### config.mk
export PLATFORM = ihp-sg13g2
export DESIGN_NAME = lsu_ctrl
export DESIGN_NICKNAME = d
export VERILOG_FILES = /design/src/rtl/lsu_ctrl.sv
export SDC_FILE = /design/constraint.sdc
export NUM_CORES = 1
export LEC_CHECK = 0
export ABC_AREA = 1
export ABC_CLOCK_PERIOD_IN_PS = 3800
export BUFFER_PORTS_ARGS = -buffer_cell sg13g2_buf_4
export CAP_MARGIN = 20
export CORE_MARGIN = 24
export CORE_UTILIZATION = 30
export CTS_BUF_LIST = sg13g2_buf_8
export CTS_CLUSTER_SIZE = 5
export DETAILED_ROUTE_END_ITERATION = 16
export GPL_TIMING_DRIVEN = 0
export PLACE_DENSITY = 0.56
export SYNTH_ARGS = -nofsm -noshare
export SYNTH_HDL_FRONTEND = slang
export SYNTH_SLANG_ARGS = --single-unit
### constraint.sdc
create_clock -name clk -period 3.8 [get_ports clk]
set_input_delay 0.76 -clock clk [delete_from_list [all_inputs] [get_ports clk]]
set_output_delay 0.76 -clock clk [all_outputs]
set_load 0.01 [all_outputs]
### src/rtl/lsu_ctrl.sv
// Load/store unit for the MEMORY stage: one op at a time over a req/gnt/rvalid
// data bus, with lane steering, load extension, fault flags and a pc stall.
module lsu_ctrl #(
    parameter int  XLEN    = 32,
    parameter int  TIMEOUT = 255,
    localparam int BE_W    = XLEN / 8
) (
    input  logic            clk,
    input  logic            reset,
    input  logic            req_valid_i,
    output logic            req_ready_o,
    input  logic            ld_i,
    input  logic            st_i,
    input  logic [1:0]      size_i,
    input  logic            unsigned_i,
    input  logic [XLEN-1:0] addr_i,
    input  logic [XLEN-1:0] wdata_i,
    input  logic [4:0]      rd_idx_i,
    input  logic            flush_i,
    output logic            bus_req_o,
    output logic            bus_we_o,
    output logic [XLEN-1:0] bus_addr_o,
    output logic [BE_W-1:0] bus_be_o,
    output logic [XLEN-1:0] bus_wdata_o,
    input  logic            bus_gnt_i,
    input  logic            bus_rvalid_i,
    input  logic [XLEN-1:0] bus_rdata_i,
    input  logic            bus_err_i,
    output logic            rsp_valid_o,
    output logic            rsp_rd_wen_o,
    output logic [4:0]      rsp_rd_idx_o,
    output logic [XLEN-1:0] rsp_rd_wdata_o,
    output logic            ld_misalign_o,
    output logic            st_misalign_o,
    output logic            bus_err_o,
    output logic            stall_o
);
    localparam int OFF_W = $clog2(BE_W);
    localparam int CNT_W = (TIMEOUT > 1) ? $clog2(TIMEOUT + 1) : 1;
    // Value of the counter in the last cycle allowed before giving up.
    localparam logic [CNT_W-1:0] CNT_LAST = CNT_W'((TIMEOUT > 0) ? TIMEOUT - 1 : 0);

    typedef enum logic [1:0] {S_IDLE, S_REQ, S_WAIT, S_RESP} state_t;

    state_t            state_reg, state_next;
    logic [CNT_W-1:0]  cnt_reg;
    logic              ld_reg, we_reg, uns_reg, flushed_reg;
    logic              ld_mis_reg, st_mis_reg, err_reg;
    logic [1:0]        size_reg;
    logic [OFF_W-1:0]  off_reg;
    logic [4:0]        rd_idx_reg;
    logic [XLEN-1:0]   addr_reg, wdata_reg, rdata_reg;
    logic [BE_W-1:0]   be_reg;

    logic [OFF_W-1:0]  off;
    logic [3:0]        nbytes;
    logic              misalign, accept, timed_out;
    logic              capture_rsp, timeout_hit, flush_keep;
    logic [BE_W-1:0]   be_c;
    logic [XLEN-1:0]   wdata_sh, rdata_sh, rdata_ext;
    logic              show, fault;

    assign off       = addr_i[OFF_W-1:0];
    assign nbytes    = 4'd1 << size_i;
    assign accept    = (state_reg == S_IDLE) && req_valid_i && (ld_i || st_i) && !flush_i;
    assign timed_out = (TIMEOUT != 0) && (cnt_reg == CNT_LAST);
    assign wdata_sh  = wdata_i << {off, 3'b000};
    assign rdata_sh  = bus_rdata_i >> {off_reg, 3'b000};

    // Alignment check on the incoming request; doubles never fit a 32-bit bus.
    always_comb begin
        misalign = 1'b0;
        case (size_i)
            2'd1:    misalign = addr_i[0];
            2'd2:    misalign = (addr_i[1:0] != 2'b00);
            2'd3:    misalign = (XLEN == 32) || (addr_i[2:0] != 3'b000);
            default: misalign = 1'b0;
        endcase
    end

    // One byte-lane enable per lane: lane lies inside [off, off+nbytes).
    generate
        for (genvar gi = 0; gi < BE_W; gi++) begin : g_be
            assign be_c[gi] = (size_i == 2'd3) ||
                              ((gi >= int'(off)) && (gi < int'(off) + int'(nbytes)));
        end
    endgenerate

    // Load extension: fill with the sign (or zero) and overlay the low bytes.
    always_comb begin
        rdata_ext = rdata_sh;
        case (size_reg)
            2'd0: begin
                rdata_ext       = {XLEN{~uns_reg & rdata_sh[7]}};
                rdata_ext[7:0]  = rdata_sh[7:0];
            end
            2'd1: begin
                rdata_ext       = {XLEN{~uns_reg & rdata_sh[15]}};
                rdata_ext[15:0] = rdata_sh[15:0];
            end
            2'd2: begin
                rdata_ext       = {XLEN{~uns_reg & rdata_sh[31]}};
                rdata_ext[31:0] = rdata_sh[31:0];
            end
            default: rdata_ext = rdata_sh;
        endcase
    end

    // State register.
    always_ff @(posedge clk or posedge reset) begin
        if (reset) state_reg <= S_IDLE;
        else       state_reg <= state_next;
    end

    // Next-state and datapath events; a grant in the flush cycle wins over the abort.
    always_comb begin
        state_next  = state_reg;
        capture_rsp = 1'b0;
        timeout_hit = 1'b0;
        flush_keep  = 1'b0;
        case (state_reg)
            S_IDLE: if (accept) state_next = misalign ? S_RESP : S_REQ;
            S_REQ: begin
                if (bus_gnt_i) begin
                    state_next  = bus_rvalid_i ? S_RESP : S_WAIT;
                    capture_rsp = bus_rvalid_i;
                    flush_keep  = flush_i;
                end else if (flush_i) begin
                    state_next = S_IDLE;
                end else if (timed_out) begin
                    state_next  = S_RESP;
                    timeout_hit = 1'b1;
                end
            end
            S_WAIT: begin
                flush_keep = flush_i;
                if (bus_rvalid_i) begin
                    state_next  = S_RESP;
                    capture_rsp = 1'b1;
                end else if (timed_out) begin
                    state_next  = S_RESP;
                    timeout_hit = 1'b1;
                end
            end
            S_RESP:  state_next = S_IDLE;
            default: state_next = S_IDLE;
        endcase
    end

    // Request latch, timeout counter and response capture.
    always_ff @(posedge clk or posedge reset) begin
        if (reset) begin
            cnt_reg     <= '0;
            ld_reg      <= 1'b0;
            we_reg      <= 1'b0;
            uns_reg     <= 1'b0;
            flushed_reg <= 1'b0;
            ld_mis_reg  <= 1'b0;
            st_mis_reg  <= 1'b0;
            err_reg     <= 1'b0;
            size_reg    <= 2'd0;
            off_reg     <= '0;
            rd_idx_reg  <= 5'd0;
            addr_reg    <= '0;
            wdata_reg   <= '0;
            rdata_reg   <= '0;
            be_reg      <= '0;
        end else begin
            if (accept) begin
                cnt_reg     <= '0;
                ld_reg      <= ld_i;
                we_reg      <= st_i;
                uns_reg     <= unsigned_i;
                flushed_reg <= 1'b0;
                ld_mis_reg  <= ld_i & misalign;
                st_mis_reg  <= st_i & misalign;
                err_reg     <= 1'b0;
                size_reg    <= size_i;
                off_reg     <= off;
                rd_idx_reg  <= rd_idx_i;
                addr_reg    <= {addr_i[XLEN-1:OFF_W], {OFF_W{1'b0}}};
                wdata_reg   <= wdata_sh;
                rdata_reg   <= '0;
                be_reg      <= be_c;
            end
            if (state_reg == S_REQ || state_reg == S_WAIT) cnt_reg <= cnt_reg + 1'b1;
            if (capture_rsp) begin
                err_reg   <= bus_err_i;
                rdata_reg <= rdata_ext;
            end
            if (timeout_hit) begin
                err_reg   <= 1'b1;
                rdata_reg <= '0;
            end
            if (flush_keep) flushed_reg <= 1'b1;
        end
    end

    // Bus side is driven only while requesting; response side only in RESP.
    assign bus_req_o      = (state_reg == S_REQ);
    assign bus_we_o       = bus_req_o & we_reg;
    assign bus_addr_o     = bus_req_o ? addr_reg  : '0;
    assign bus_be_o       = bus_req_o ? be_reg    : '0;
    assign bus_wdata_o    = bus_req_o ? wdata_reg : '0;
    assign req_ready_o    = (state_reg == S_IDLE);
    assign stall_o        = accept || (state_reg == S_REQ) || (state_reg == S_WAIT);
    assign show           = (state_reg == S_RESP) && !flushed_reg;
    assign fault          = ld_mis_reg | st_mis_reg | err_reg;
    assign rsp_valid_o    = show;
    assign rsp_rd_wen_o   = show & ld_reg & ~fault & (rd_idx_reg != 5'd0);
    assign rsp_rd_idx_o   = show ? rd_idx_reg : 5'd0;
    assign rsp_rd_wdata_o = (show & ld_reg & ~fault) ? rdata_reg : '0;
    assign ld_misalign_o  = show & ld_mis_reg;
    assign st_misalign_o  = show & st_mis_reg;
    assign bus_err_o      = show & err_reg;
endmodule
==> results of run 1 <==
[worst paths after layout]
kind,start,to,slack (ns),cells after the start
worst min register to register,addr_reg[4],addr_reg[4],0.29,2
worst min-delay path,addr_reg[4],addr_reg[4],0.29,2
worst max register to register,state_reg[0],addr_reg[12],2.10,9
worst max-delay path,state_reg[0],rsp_rd_wdata_o[14],1.22,11
min in group asynchronous,reset,wdata_reg[0],0.99,4
max in group asynchronous,reset,wdata_reg[5],2.06,7
[metal layers]
layer | wire length, um | vias up
Metal5 | 0 | -
Metal4 | 768 | 0
Metal3 | 19300 | 95
Metal2 | 19100 | 3182
Metal1 | - | 3715
[where the power goes]
part | internal [mW] | switching [mW]
Sequential | 2.49 | 0.137
Combinational | 0.829 | 0.980
Clock | 0.944 | 0.455
[cells in the final DEF, fill, tap and decap left out]
cell and count:
buf_4 227, nor2_1 127, buf_1 126, dfrbpq_1 124, nand2_1 120, inv_1 102, a21oi_1 85, nand3_1 72
o21ai_1 70, nor2b_1 56, buf_8 49, nand2b_1 25, mux2_1 19, nor3_1 17, buf_2 15, a22oi_1 11
inv_2 4, a21o_1 3, nand4_1 3, nor2_2 2, and2_1 2, nor3_2 2, tielo 2
[final cells by class]
cell class / instances / area share
plain buffers: 64 / 0.0297
clock inverters: 4 / 0.00124
clock buffers: 49 / 0.0660
tie cells: 2 / 0.000828
inverters: 102 / 0.0321
flip-flops and latches: 124 / 0.347
repair buffers: 304 / 0.218
multi-input cells: 614 / 0.305
[stage by stage]
stage | area (sq um) | utilization
after floorplan | 12500 | -
after global placement | 15800 | 0.386
after detailed placement | 16300 | 0.400
after CTS | 17500 | 0.429
after global routing | 17500 | 0.429
final | 17500 | 0.429
[kinds of logic (layout without fill, tap and decap cells)]
family,Yosys count,count (layout),share of synthesized area
buf+inv,166,523,0.0866
flops,124,124,0.485
mux,19,19,0.0275
simple gates,426,426,0.275
other cells,1,2,0.000580
compound gates,169,169,0.125
[worst max-delay path, cell delays in order, from the launching register on]
cell and delay, ns:
dfrbpq_1 0.23, inv_2 0.07, nor3_2 0.11, inv_1 0.07
buf_1 0.14, nor3_1 0.11, nand3_1 0.09, buf_2 0.16
buf_2 0.12, buf_1 0.17, nor2b_1 0.13, buf_4 0.13
==> impl_metrics.env, run 1 <==
export IMPL_leakage_nw=1570
export IMPL_grt_first_pass_wirelength_mm=58.0
export IMPL_ys_ff_latch=124
export IMPL_crit_arrival_ns=1.82
export IMPL_io_buffers=223
export IMPL_synth_area_leaders="dfrbpq_1 (49%), nor2_1 (7.4%), nand2_1 (7.0%)"
export IMPL_cts_setup_buffers=0
export IMPL_slew_limit_headroom=0.859
export IMPL_clk_pin_slew_ns=0.02
export IMPL_gp_congestion=0.578
export IMPL_yosys_area_top_type_share=0.485
export IMPL_drv_fanout=1
export IMPL_grt_usage=0.0811
export IMPL_fin_crit_sh=0.680
export IMPL_post_synth_cell_area_avg_sq_um=13.8
export IMPL_antenna_found_initial=0
export IMPL_synth_cells=905
export IMPL_drv_cap=0
export IMPL_taps=0
export IMPL_path_class="reg -> out"
export IMPL_crit_path_end_kind="output port"
export IMPL_yosysTopAreaCell="dfrbpq_1"
export IMPL_setup_viol=0
export IMPL_holdWs_ns=0.286
export IMPL_die_area_sq_mm=0.0636
export IMPL_die_h_um=252
export IMPL_wl_per_cell_um=31.0
export IMPL_die_x_um=252
export IMPL_initial_utilization=0.306
export IMPL_wl_mm=39.1
export IMPL_fin_ws_ns=1.22
export IMPL_drt_first_pass_iters=4
export IMPL_register_area_sq_mm=0.00607
export IMPL_p_per_area_mw_per_mm2=333
export IMPL_grt_use_metal4=0.00288
export IMPL_yosysSeqAreaShare=0.485
export IMPL_grt_pass1_vias=7768
export IMPL_maxSlewViolCount=0
export IMPL_cts_buffers=49
export IMPL_top_usage_layer="Metal2"
export IMPL_viasPerCell=5.54
export IMPL_ctsHoldBuffers=0
export IMPL_clockBufferDepth=3
export IMPL_fill_cells=2627
export IMPL_worstSkewPairLatency_ns=0.30
export IMPL_synth_ff_type="dfrbpq_1"
export IMPL_yosys_warnings=1
export IMPL_status="finished with violations"
export IMPL_grt_use_metal3=0.144
export IMPL_drive_gt1_frac=0.237
export IMPL_grtUsagemetal2=0.181
export IMPL_vias=6992
export IMPL_grt_ovfl_total=0
export IMPL_clock_sinks=124
export IMPL_tightest_slew_ns=0.353
export IMPL_hold_class="reg -> reg"
export IMPL_critPathMaxFanout=8
export IMPL_drt_antenna_violating_nets=0
export IMPL_drc=0
export IMPL_ctsResizeCount=0
export IMPL_pre_cts_slack_ns=1.34
export IMPL_htreeDepth=5
export IMPL_final_hold_viol_count=0
export IMPL_clock_skew_ns=0.0103
export IMPL_p_total_mw=5.84
export IMPL_syn2layout_area_growth_pct=40.0
export IMPL_ir_drop_mv=10.3
export IMPL_period_needed_ns=2.58
export IMPL_dp_cells=1210
export IMPL_diodes=0
export IMPL_drt_iter0_drc=291
export IMPL_tns_ns=0
export IMPL_grt_max_degree=17
export IMPL_hpwl_mm=32.3
export IMPL_synth_common_cells="nor2_1 (127), dfrbpq_1 (124), nand2_1 (120)"
export IMPL_placement_rows=53
export IMPL_clockRootBuffer="buf_8"
export IMPL_cts_tree="built"
export IMPL_violations="max-fanout violations"
export IMPL_io_pins=227
export IMPL_startpoint_type="flop"
export IMPL_layout_cells_non_filler=1263
export IMPL_multi_input_area_sq_mm=0.00535
export IMPL_synth_cell_type_count=22
export IMPL_fmax_mhz=387
export IMPL_rsz0062_at_grt="no"
export IMPL_synth_area_sq_mm=0.0125
export IMPL_synth_most_common_cell="nor2_1"
export IMPL_required_ns=3.04
export IMPL_final_net_count=1374
export IMPL_core_sq_mm=0.0409
Power figures use the tool's default switching activity.
==> run 2: changes to the inputs <==
- ABC_CLOCK_PERIOD_IN_PS: 3800 -> 2100
- PLACE_DENSITY: 0.56 -> 0.58
- clock period: 3.8 -> 2.1 ns (I/O delays scaled with it)
==> run 2 against run 1 <==
Effect of this change: the flow still finishes with violations (max-fanout violations); non-clock buffer count stayed put; clock power is 83% higher; first-iteration DRC count is 29% higher; sequential share of layout area is 0.21 points lower; sequential power is 81% higher; worst hold slack worse by 0.0025 ns; largest power group unchanged.
==> impl_metrics.env, run 2 (synthesized netlist as in run 1, its figures left out) <==
export IMPL_status="finished with violations"
export IMPL_violations="max-fanout violations"
export IMPL_fin_crit_sh=0.935
export IMPL_setup_viol=0
export IMPL_p_per_area_mw_per_mm2=603
export IMPL_htreeDepth=5
export IMPL_fmax_mhz=509
export IMPL_maxSlewViolCount=0
export IMPL_clock_sinks=124
export IMPL_final_hold_viol_count=0
export IMPL_antenna_found_initial=0
export IMPL_viasPerCell=5.66
export IMPL_ir_drop_mv=23.0
export IMPL_clockBufferDepth=3
export IMPL_core_sq_mm=0.0409
export IMPL_mostFrequentLayoutCells="buf_4 (229), nor2_1 (127), dfrbpq_1 (122)"
export IMPL_path_class="reg -> out"
export IMPL_r2r_start="state_reg[0]"
export IMPL_worstSkewPairLatency_ns=0.30
export IMPL_cts_buffers=49
export IMPL_initial_utilization=0.306
export IMPL_grt_usage=0.0819
export IMPL_io_pins=227
export IMPL_drv_fanout=1
export IMPL_drive_gt1_frac=0.254
export IMPL_die_x_um=252
export IMPL_grt_max_degree=17
export IMPL_vias=7143
export IMPL_leakage_nw=1560
export IMPL_setup_worst_path_start="state_reg[0]"
export IMPL_critPathMaxFanout=8
export IMPL_drt_first_pass_iters=4
export IMPL_hpwl_mm=32.1
export IMPL_drv_cap=0
export IMPL_wl_mm=39.1
export IMPL_grt_first_pass_wirelength_mm=58.3
export IMPL_drt_iter0_drc=376
export IMPL_syn2layout_area_growth_pct=41.0
export IMPL_hold_start="wdata_reg[11]"
export IMPL_cts_tree="built"
export IMPL_grt_pass1_vias=7793
export IMPL_io_buffers=223
export IMPL_period_needed_ns=1.96
export IMPL_drt_antenna_violating_nets=0
export IMPL_placement_rows=53
export IMPL_clk_pin_slew_ns=0.03
export IMPL_taps=0
export IMPL_final_net_count=1374
export IMPL_slew_limit_headroom=0.857
export IMPL_dr_wl_metal4_um=683
export IMPL_final_common_cell="buf_4"
export IMPL_hold_class="reg -> reg"
export IMPL_drc=0
export IMPL_fin_util=0.432
export IMPL_startpoint_type="flop"
export IMPL_crit_path_end_kind="output port"
export IMPL_clockRootBuffer="buf_8"
export IMPL_holdWs_ns=0.283
export IMPL_wl_per_cell_um=31.0
export IMPL_required_ns=1.68
export IMPL_dr_wl_metal3_mm=18.9
export IMPL_grt_ovfl_total=0
export IMPL_wl_metal2_mm=19.6
export IMPL_die_h_um=252
export IMPL_die_area_sq_mm=0.0636
export IMPL_ctsHoldBuffers=0
export IMPL_tightest_slew_ns=0.358
export IMPL_diodes=0
export IMPL_gp_congestion=0.584
export IMPL_crit_arrival_ns=1.54
export IMPL_clock_skew_ns=0.00505
run 2: repair_timing:
action | in CTS | in global routing
resized for setup | 9 | 20
pin swaps | 0 | 3
endpoints found under the setup margin | 49 | 50
setup buffers | 0 | 3
run 2: critical path, cell delays in order, from the launching register on:
cell,delay [ns]
dfrbpq_2,0.21
inv_2,0.06
nor3_2,0.10
inv_2,0.05
buf_4,0.10
nor3_2,0.08
nand3_1,0.13
buf_8,0.12
buf_2,0.11
buf_8,0.10
nor2b_1,0.07
buf_4,0.12
run 2: layout make-up:
| class | instances | area [sq um] |
|---|---|---|
| multi-input cells | 614 | 5390 |
| clock buffers | 49 | 1160 |
| clock inverters | 4 | 21.8 |
| tie cells | 2 | 14.5 |
| repair buffers | 304 | 3880 |
| plain buffers | 64 | 535 |
| flip-flops and latches | 124 | 6080 |
| inverters | 102 | 568 |
| fillers | 2601 | 23200 |
run 2: final timing paths:
check | end | slack, ns | cells past startpoint
max in group asynchronous | addr_reg[27] | 0.86 | 6
min | wdata_reg[11] | 0.28 | 2
min reg2reg | wdata_reg[11] | 0.28 | 2
max reg2reg | addr_reg[5] | 0.34 | 9
max | rsp_rd_wdata_o[16] | 0.14 | 11
min in group asynchronous | rdata_reg[7] | 0.52 | 3
run 2: power by group:
group	total (mW)	switching, mW	internal (mW)
sequential	4.76	0.245	4.51
clock	2.56	0.847	1.71
combinational	3.32	1.79	1.53
total	10.6	2.88	7.75
run 2: metal layers:
layer / global-route usage / part of all wire
Metal2: 0.189 / 0.50
Metal3: 0.142 / 0.48
Metal4: 0.000537 / 0.017
Metal5: 0 / 0
run 2: through the flow:
stage / total power, mW / cells / worst slack [ns] / setup TNS (ns) / area (sq um)
5_1_grt: 11.2 / 1263 / -0.0120 / -0.0292 / 17600
2_1_floorplan: 6.58 / 906 / 0.385 / 0 / 12500
4_1_cts: 10.7 / 1260 / 0.00251 / 0 / 17500
6_report: 10.6 / 1263 / 0.136 / 0 / 17600
3_3_place_gp: 7.92 / 1129 / -0.279 / -26.41 / 15800
3_5_place_dp: 8.08 / 1207 / -0.0927 / -1.16 / 16300
==> run 3: changes to the inputs <==
- GPL_TIMING_DRIVEN: 0 -> default
- HOLD_SLACK_MARGIN: default -> 0.1
==> run 3 against run 2 <==
Effect of this change: the flow still finishes with violations (max-fanout violations); design area shrank 2.0%; flip-flop and latch count unchanged; worst setup slack gained 0.058 ns; first-iteration DRC count down 36%; cell count down 2.3%; combinational power down 7.5%.
==> impl_metrics.env, run 3 (synthesized netlist as in run 1, its figures left out) <==
export IMPL_hold_start="wdata_reg[8]"
export IMPL_grt_pass1_vias=7348
export IMPL_clock_power_share=0.242
export IMPL_slew_limit_headroom=0.841
export IMPL_fin_crit_sh=0.907
export IMPL_clock_sinks=124
export IMPL_die_area_sq_mm=0.0636
export IMPL_drt_first_pass_iters=4
export IMPL_ir_drop_mv=7.93
export IMPL_syn2layout_area_growth_pct=38.1
export IMPL_drive_gt1_frac=0.233
export IMPL_cts_setup_buffers=0
export IMPL_startpoint_type="flop"
export IMPL_final_hold_viol_count=0
export IMPL_fmax_mhz=525
export IMPL_grt_ovfl_total=0
export IMPL_placement_rows=53
export IMPL_ctsHoldBuffers=0
export IMPL_power_frac_comb=0.296
export IMPL_grt_first_pass_wirelength_mm=52.1
export IMPL_maxSlewViolCount=0
export IMPL_cp_cell_sequence="inv_2, nor3_2, inv_1, nor3_1, nand3_1, buf_4, buf_1, buf_1, nor2b_1, buf_4"
export IMPL_drv_cap=0
export IMPL_crit_path_end_kind="output port"
export IMPL_diodes=0
export IMPL_grt_usage=0.0713
export IMPL_setup_viol=0
export IMPL_drc=0
export IMPL_period_needed_ns=1.91
export IMPL_cts_tree="built"
export IMPL_grt_max_degree=17
export IMPL_reg2reg_slack_ns=0.41
export IMPL_drt_iter0_drc=242
export IMPL_hpwl_mm=28.8
export IMPL_tightest_slew_ns=0.399
export IMPL_hold_path_end="wdata_reg[8]"
export IMPL_hold_class="reg -> reg"
export IMPL_mostFrequentLayoutCells="buf_4 (226), nor2_1 (127), dfrbpq_1 (123)"
export IMPL_die_h_um=252
export IMPL_post_route_cell_area_sq_mm=0.0173
export IMPL_io_buffers=224
export IMPL_r2r_end="rdata_reg[9]"
export IMPL_vias=6742
export IMPL_gp_congestion=0.576
export IMPL_htreeDepth=5
export IMPL_clk_pin_slew_ns=0.02
export IMPL_switchingPower_mw=2.73
export IMPL_worstHoldPathCells=2
export IMPL_clockBufferDepth=3
export IMPL_die_x_um=252
export IMPL_crit_arrival_ns=1.49
export IMPL_tns_ns=0
export IMPL_antenna_found_initial=0
export IMPL_path_class="reg -> out"
export IMPL_io_pins=227
export IMPL_p_per_area_mw_per_mm2=600
export IMPL_worstSkewPairLatency_ns=0.30
export IMPL_p_sw_frac=0.263
export IMPL_seqPwrFrac=0.462
export IMPL_wl_per_cell_um=28.0
export IMPL_drt_antenna_violating_nets=0
export IMPL_leakage_nw=1590
export IMPL_viasPerCell=5.46
export IMPL_r2r_start="state_reg[0]"
export IMPL_critPathMaxFanout=8
export IMPL_violations="max-fanout violations"
export IMPL_taps=0
export IMPL_initial_utilization=0.306
export IMPL_status="finished with violations"
export IMPL_ctsResizeCount=0
export IMPL_place_area_sq_mm=0.0161
export IMPL_clock_skew_ns=0.00433
export IMPL_r2r_cells=10
export IMPL_drv_fanout=1
export IMPL_final_net_count=1345
export IMPL_clockRootBuffer="buf_8"
export IMPL_required_ns=1.68
export IMPL_core_sq_mm=0.0409
export IMPL_final_common_cell="buf_4"
export IMPL_wl_mm=34.5
export IMPL_intPower_mw=7.64
export IMPL_slowest_stage="dfrbpq_2"
export IMPL_worst_path_largest_cell_delay_ns=0.21
export IMPL_rsz0062_at_grt="no"
export IMPL_cts_buffers=49
run 3: changes by cell type in the layout (fill, tap and decap cells not counted), sizes merged:
cell / previous run / this run
buf: 417 / 388
run 3: through the flow:
stage | hold slack, ns | worst slack (ns) | instances | utilization | power, mW
after CTS | 0.271 | 0.0774 | 1234 | 0.423 | 10.5
after global routing | 0.261 | 0.00334 | 1234 | 0.423 | 11.0
after floorplan | 0.266 | 0.385 | 906 | - | 6.58
after detailed placement | 0.280 | 0.145 | 1181 | 0.394 | 7.91
final | 0.284 | 0.195 | 1234 | 0.423 | 10.4
after global placement | 0.278 | 0.332 | 1179 | 0.394 | 7.89
run 3: worst max path at each step:
stage	from	endpoint	slack, ns	cells after the start
global route	state_reg[0]	rsp_rd_wdata_o[14]	0.003	10
floorplan	reset	addr_reg[10]	0.38	1
global placement	req_valid_i	wdata_reg[16]	0.33	9
finish	state_reg[0]	rsp_rd_wdata_o[14]	0.19	10
CTS	state_reg[0]	rsp_rd_wdata_o[14]	0.08	10
detailed placement	bus_gnt_i	rdata_reg[9]	0.15	10
run 3: power groups by stage:
stage	combinational (mW)	sequential, mW	clock (mW)
after floorplan	1.87	4.71	0
after global placement	3.08	4.81	0
after detailed placement	3.10	4.81	0
after CTS	3.12	4.79	2.56
after global routing	3.45	4.85	2.69
final	3.07	4.79	2.51
run 3: worst max-delay path: cells and delay by family (launching register included):
family | cells | cell delay [ns]
and+or+nand+nor | 4 | 0.39
buffers and inverters | 6 | 0.58
DFF | 1 | 0.21
run 3: layout make-up:
| class | count | area (sq um) |
|---|---|---|
| clock buffer | 49 | 1160 |
| tie | 2 | 14.5 |
| fill | 2597 | 23600 |
| multi-input combinational | 614 | 5350 |
| timing repair buffer | 339 | 4100 |
| clock inverter | 4 | 21.8 |
| inverter | 102 | 564 |
| sequential | 124 | 6080 |
run 3: layer usage:
metal | vias up | global-route usage | routed length, um
Metal4 | 0 | 0 | 294
Metal5 | - | 0 | 0
Metal2 | 3045 | 0.161 | 17300
Metal3 | 47 | 0.127 | 17000
Metal1 | 3650 | - | -
